**src/rtl/dmem_pkg.sv**
```systemverilog
// Shared definitions for the data-memory responder: FSM encoding and default widths.
`default_nettype none

package dmem_pkg;

  localparam int DATA_W_DEF = 16;
  localparam int ADDR_W_DEF = 8;
  localparam int BUS_ADDR_W = 16;

  typedef enum logic [1:0] {
    IDLE = 2'd0,
    WAIT = 2'd1,
    RESP = 2'd2
  } state_t;

endpackage

`default_nettype wire

```
**src/rtl/dmem_array.sv**
```systemverilog
// Synchronous single-port RAM; read data is registered and only updates on reads.
`default_nettype none

module dmem_array
  import dmem_pkg::*;
#(
  parameter int DATA_W = DATA_W_DEF,
  parameter int ADDR_W = ADDR_W_DEF
) (
  input  logic              clk,
  input  logic              en,
  input  logic              we,
  input  logic [ADDR_W-1:0] addr,
  input  logic [DATA_W-1:0] wdata,
  output logic [DATA_W-1:0] rdata
);

  logic [DATA_W-1:0] mem [2**ADDR_W];

  always_ff @(posedge clk) begin
    if (en) begin
      if (we) mem[addr] <= wdata;
      else    rdata     <= mem[addr];
    end
  end

endmodule

`default_nettype wire

```
**src/rtl/dmem_responder.sv**
```systemverilog
// Load/store responder for the pipelined CPU memory stage, with a configurable
// number of wait states between request acceptance and the one-cycle response.
`default_nettype none

module dmem_responder
  import dmem_pkg::*;
#(
  parameter int DATA_W      = DATA_W_DEF,
  parameter int ADDR_W      = ADDR_W_DEF,
  parameter int WAIT_STATES = 2
) (
  input  logic                  clk,
  input  logic                  rst,
  input  logic                  req,
  output logic                  req_ready,
  input  logic                  we,
  input  logic [BUS_ADDR_W-1:0] addr,
  input  logic [DATA_W-1:0]     wdata,
  output logic                  rvalid,
  output logic [DATA_W-1:0]     rdata,
  output logic                  err,
  output logic                  stall
);

  localparam logic [3:0] WS_INIT  = 4'(WAIT_STATES);
  localparam bit         HAS_WAIT = (WAIT_STATES > 0);

  state_t                  state, state_nx;
  logic [3:0]              cnt;
  logic                    lat_we;
  logic [BUS_ADDR_W-1:0]   lat_addr;
  logic [DATA_W-1:0]       lat_wdata;
  logic                    acc_we;
  logic [BUS_ADDR_W-1:0]   acc_addr;
  logic [DATA_W-1:0]       acc_wdata;
  logic                    in_range;
  logic                    commit;
  logic                    mem_en;
  logic                    rdata_zero;
  logic                    err_q;
  logic [DATA_W-1:0]       ram_rdata;

  // With zero wait states the access commits on the accepting edge, so the
  // live request must reach the RAM before it has been latched.
  assign acc_we    = (state == IDLE) ? we    : lat_we;
  assign acc_addr  = (state == IDLE) ? addr  : lat_addr;
  assign acc_wdata = (state == IDLE) ? wdata : lat_wdata;
  assign in_range  = ((acc_addr >> ADDR_W) == '0);

  always_comb begin
    state_nx  = state;
    req_ready = 1'b0;
    stall     = 1'b0;
    rvalid    = 1'b0;
    commit    = 1'b0;
    unique case (state)
      IDLE: begin
        req_ready = 1'b1;
        stall     = req && HAS_WAIT;
        if (req) begin
          state_nx = HAS_WAIT ? WAIT : RESP;
          commit   = !HAS_WAIT;
        end
      end
      WAIT: begin
        stall = 1'b1;
        if (cnt == 4'd1) begin
          state_nx = RESP;
          commit   = 1'b1;
        end
      end
      RESP: begin
        rvalid   = 1'b1;
        state_nx = IDLE;
      end
      default: state_nx = IDLE;
    endcase
  end

  assign mem_en = commit && in_range;

  always_ff @(posedge clk or negedge rst) begin
    if (!rst) begin
      state      <= IDLE;
      cnt        <= '0;
      lat_we     <= 1'b0;
      lat_addr   <= '0;
      lat_wdata  <= '0;
      err_q      <= 1'b0;
      rdata_zero <= 1'b1;
    end else begin
      state <= state_nx;
      err_q <= 1'b0;
      if (state == IDLE && req) begin
        lat_we    <= we;
        lat_addr  <= addr;
        lat_wdata <= wdata;
        cnt       <= WS_INIT;
      end else if (state == WAIT) begin
        cnt <= cnt - 4'd1;
      end
      if (commit) begin
        err_q <= !in_range;
        if (!in_range)   rdata_zero <= 1'b1;
        else if (!acc_we) rdata_zero <= 1'b0;
      end
    end
  end

  dmem_array #(
    .DATA_W (DATA_W),
    .ADDR_W (ADDR_W)
  ) u_array (
    .clk   (clk),
    .en    (mem_en),
    .we    (acc_we),
    .addr  (acc_addr[ADDR_W-1:0]),
    .wdata (acc_wdata),
    .rdata (ram_rdata)
  );

  // The RAM output register has no reset; mask it until a real load lands.
  assign rdata = rdata_zero ? '0 : ram_rdata;
  assign err   = err_q;

endmodule

`default_nettype wire

```
**config.mk**
```make
export PLATFORM = asap7
export DESIGN_NAME = dmem_responder
export DESIGN_NICKNAME = d
export VERILOG_FILES = /design/src/rtl/dmem_pkg.sv /design/src/rtl/dmem_array.sv /design/src/rtl/dmem_responder.sv
export SDC_FILE = /design/constraint.sdc
export NUM_CORES = 2
export LEC_CHECK = 0
export BUFFER_PORTS_ARGS = -buffer_cell BUFx2_ASAP7_75t_R
export CAP_MARGIN = 20
export CORE_MARGIN = 3
export CORE_UTILIZATION = 30
export CORNER = WC
export DETAILED_ROUTE_END_ITERATION = 8
export HOLD_SLACK_MARGIN = 3.0
export RECOVER_POWER = 50
export SYNTH_ARGS = -nofsm -noshare
export SYNTH_HDL_FRONTEND = slang
export SYNTH_HIERARCHICAL = 1
export SYNTH_MINIMUM_KEEP_SIZE = 0
export SYNTH_SLANG_ARGS = --single-unit
```
**constraint.sdc**
```tcl
# times in ps, capacitances in fF
create_clock -name clk -period 883 [get_ports clk]
set_input_delay 176.6 -clock clk [delete_from_list [all_inputs] [get_ports clk]]
set_output_delay 176.6 -clock clk [all_outputs]
set_load 5 [all_outputs]
```
==> out/results.ini <==
[status]
run_status=finished, final reports clean

[cells_and_area]
mostFrequentLayoutCell=NOR2x1_ASAP7_75t_R
n_fill_cell=39958
sequential_cell_area_mm2=0.00121
most-common-layout-cells=4234 x NOR2x1_ASAP7_75t_R, 4186 x AO21x1_ASAP7_75t_R, 4112 x DFFHQNx1_ASAP7_75t_R
diodes=0
multi_input_comb_area_mm2=0.00131
final_nets=21630
drive_gt1_share_pct=18.1
flow.area_growth_from_synthesis_pct=4.61

[global_routing]
grt_util_all_layers_pct=7.96
first_global_vias=160790
grt_max_degree=70
grt_remaining_overflow=0
global_route_wire_length_before_repair_mm=103

[synthesis]
synth_cell_types=41
yosysSeqAreaShare_pct=43.8
synthesis.yosys.warnings=33
synth_area_mm2=0.00277
synth_simple_gate_area_share_pct=24.0
synthAdderAreaFrac_pct=0
yosys.area_share.xor_xnor_pct=0.0116
asyncSetResetFlopFracSynth_pct=0.987
main_combinational_cell_family_by_area_after_synthesis=simple AND/OR/NAND/NOR gates
synth_area_per_cell_um2=0.124
yosys_register_bits=4153
synthFlopType=DFFHQNx1_ASAP7_75t_R
synth-compound-area-share_pct=23.3
netlist_instances=22289

[sta]
worst_hold_slack_ps=41.9
drv_slew=0
finalWorstSetupSlack_ps=4.82
hold_viol_final=0
finalSetupViolations=0
timing.fmax_mhz=1140
clock-skew-final_ps=20.2
rsz0062_at_grt=yes
worst-slew-pin-transition_ps=284
period_share_pct=99.5
finalCriticalPeriod_ps=878
slew_headroom_pct=11.2

[flow_run]
max_cap_viol=0

[power]
power-per-cell-area_mw_per_mm2=5440
pwr-share-clk_pct=26.3
internal_power_uw=9700
leakage_uw=36.1
p_switching_uw=6050
share_seq_of_total_power_pct=28.4
worst_supply_voltage_drop_on_vdd_v=0.00280
swShare_pct=38.3
design_power_total_uw=15800
pwr-share-comb_pct=45.3

[worst_setup_path]
worst_setup_path_end_kind=flop
startpoint_class=flop
arrival_ps=1049
rr_startpoint=state[1]
cp.required_ps=1054
critPathMaxFanout=38
path_class=flop to flop
reg2reg_to=u_array/rdata[13]
setup.reg_to_reg.worst_slack_ps=5
worst_r2r_path_depth=12

[placement]
dp_hpwl_mm=48.7
pre_cts_slack_ps=-35.0
gp_congestion=0.596
port-buffer-count=55

[cts]
clock_sink_count=4153
clkLatencyLatePin_ps=190
cts-root-buf=BUFx24_ASAP7_75t_R
cts_htree_levels=4
cts_tree=built
ctsLongestPathBuffers=4
cts_inserted_buffers=229
clkSlewWorstSetupHoldPaths_ps=23

[floorplan]
effective_utilization_at_floorplan_pct=30.1
chipHeight_um=102
floorplan.die.width_um=102
fp.coreArea_mm2=0.00921
floorplan.rows=355
die_area_mm2=0.0104
boundaryPins=56

[detailed_routing]
dr.first_iter.drc_count=5256
detail_route.first_pass.iterations=5
wl_mm=73.1
routed-via-count=189642
remaining_drc_errors=0
post_drt_via_cell_ratio=8.23
routedWlPerCell_um=3.17
drt.antenna.violating_nets=0

[hold_path]
min-delay-path-class=input port to asynchronous set/reset pin

routing by layer:
layer  global-route usage [%]  wire, um  vias up
M2                       19.3     29400   106466
M6                          0         5        0
M7                          0         0        -
M5                       1.16      1660        6
M4                       2.41      8320      757
M1                          -         -    72065
M3                       15.7     33700    10348
critical path: stages (launching register included):
cell                     delay, ps
DFFASRHQNx1_ASAP7_75t_R         93
AND2x4_ASAP7_75t_R              58
NOR2x1_ASAP7_75t_R              24
AO21x2_ASAP7_75t_R              62
BUFx6f_ASAP7_75t_R              47
AND2x2_ASAP7_75t_R              46
BUFx6f_ASAP7_75t_R              38
OA211x2_ASAP7_75t_R            102
OR4x1_ASAP7_75t_R               68
AOI22x1_ASAP7_75t_R             32
AO21x1_ASAP7_75t_R              67
AND5x1_ASAP7_75t_R             121
NOR2x1_ASAP7_75t_R              41
synthesized netlist by cell type, types with 9 or more instances:
| cell type | n | area [um2] |
|---|---|---|
| BUFx3_ASAP7_75t_R | 284 | 24.8 |
| AOI211x1_ASAP7_75t_R | 9 | 1.57 |
| BUFx12f_ASAP7_75t_R | 9 | 2.36 |
| AND4x1_ASAP7_75t_R | 37 | 3.78 |
| OAI21x1_ASAP7_75t_R | 21 | 2.45 |
| OA211x2_ASAP7_75t_R | 1937 | 226 |
| AOI22x1_ASAP7_75t_R | 64 | 9.33 |
| BUFx4f_ASAP7_75t_R | 26 | 3.03 |
| BUFx2_ASAP7_75t_R | 1757 | 128 |
| AND2x2_ASAP7_75t_R | 122 | 10.7 |
| OR2x2_ASAP7_75t_R | 20 | 1.75 |
| AND5x1_ASAP7_75t_R | 26 | 3.03 |
| NAND2x1_ASAP7_75t_R | 2166 | 189 |
| AND3x1_ASAP7_75t_R | 310 | 27.1 |
| INVx1_ASAP7_75t_R | 1968 | 86.1 |
| AO32x1_ASAP7_75t_R | 14 | 1.63 |
| AO21x1_ASAP7_75t_R | 4209 | 368 |
| NOR2x1_ASAP7_75t_R | 4234 | 370 |
| DFFHQNx1_ASAP7_75t_R | 4112 | 1200 |
| OA21x2_ASAP7_75t_R | 35 | 3.57 |
| DFFASRHQNx1_ASAP7_75t_R | 41 | 15.5 |
| OA33x2_ASAP7_75t_R | 151 | 22.0 |
| AO33x2_ASAP7_75t_R | 63 | 9.19 |
| OR3x1_ASAP7_75t_R | 404 | 35.3 |
| BUFx6f_ASAP7_75t_R | 14 | 2.04 |
| AND2x4_ASAP7_75t_R | 22 | 3.21 |
| OR4x1_ASAP7_75t_R | 200 | 20.4 |
state kept, by name, indices dropped and copies added, names as in the netlist:
| name | flops |
|---|---|
| state | 2 |
| lat_addr | 16 |
| u_array/rdata | 16 |
| rdata_zero | 1 |
| cnt | 4 |
| lat_we | 1 |
| u_array/mem | 4096 |
| err | 1 |
| lat_wdata | 16 |
cells by family (layout without fill, tap and decap cells):
family | count (synthesis) | in the layout
XOR/XNOR | 2 | 2
other | 1 | 41
flip-flops | 4153 | 4153
AND/OR/NAND/NOR | 7550 | 7550
buffers and inverters | 4062 | 3518
AO/OA/AOI/OAI | 6521 | 6521
worst max-delay path by stage:
stage,to,cells after the start,startpoint
after global routing,u_array/rdata[0],13,state[1]
after global placement,u_array/rdata[8],13,addr[3]
after CTS,u_array/rdata[12],14,state[0]
after floorplan,u_array/rdata[12],16,state[1]
final,u_array/rdata[13],12,state[1]
after detailed placement,u_array/rdata[8],13,addr[3]
metrics by stage:
step / cell area [um2] / instances / utilization (%) / TNS [ps]
6_report: 2900 / 23030 / 31.5 / 0
5_1_grt: 2900 / 23030 / 31.5 / -0.372
4_1_cts: 2900 / 23031 / 31.5 / 0
3_5_place_dp: 2760 / 22574 / 30.0 / -91.7
3_3_place_gp: 2760 / 22574 / 30.0 / -166
2_1_floorplan: 2780 / 22329 / - / 0
power groups by stage:
stage	Sequential (uW)	Combinational, uW	Clock, uW
detailed placement	4620	7080	0
global route	4480	7400	4310
CTS	4480	7100	4170
global placement	4620	7090	0
finish	4480	7150	4150
floorplan	4610	5460	0
layout make-up:
cell class / instances / area share (%)
Sequential cell: 4153 / 41.9
Inverter: 1970 / 2.98
Clock buffer: 372 / 4.40
Clock inverter: 50 / 0.236
Timing Repair Buffer: 1126 / 3.97
Tie cell: 41 / 0.0618
Multi-Input combinational cell: 14073 / 45.3
Tap cell: 1245 / 1.25
what timing repair did:
action | CTS | global route
pin swaps | 0 | 2
setup buffers | 1 | 0
cloned | 0 | 0
hold buffers | 34 | 0
gates resized for setup | 5 | 30
hold endpoints to repair | 57 | 0
setup endpoints to repair | 21 | 83
Power figures use the tool's default switching activity.
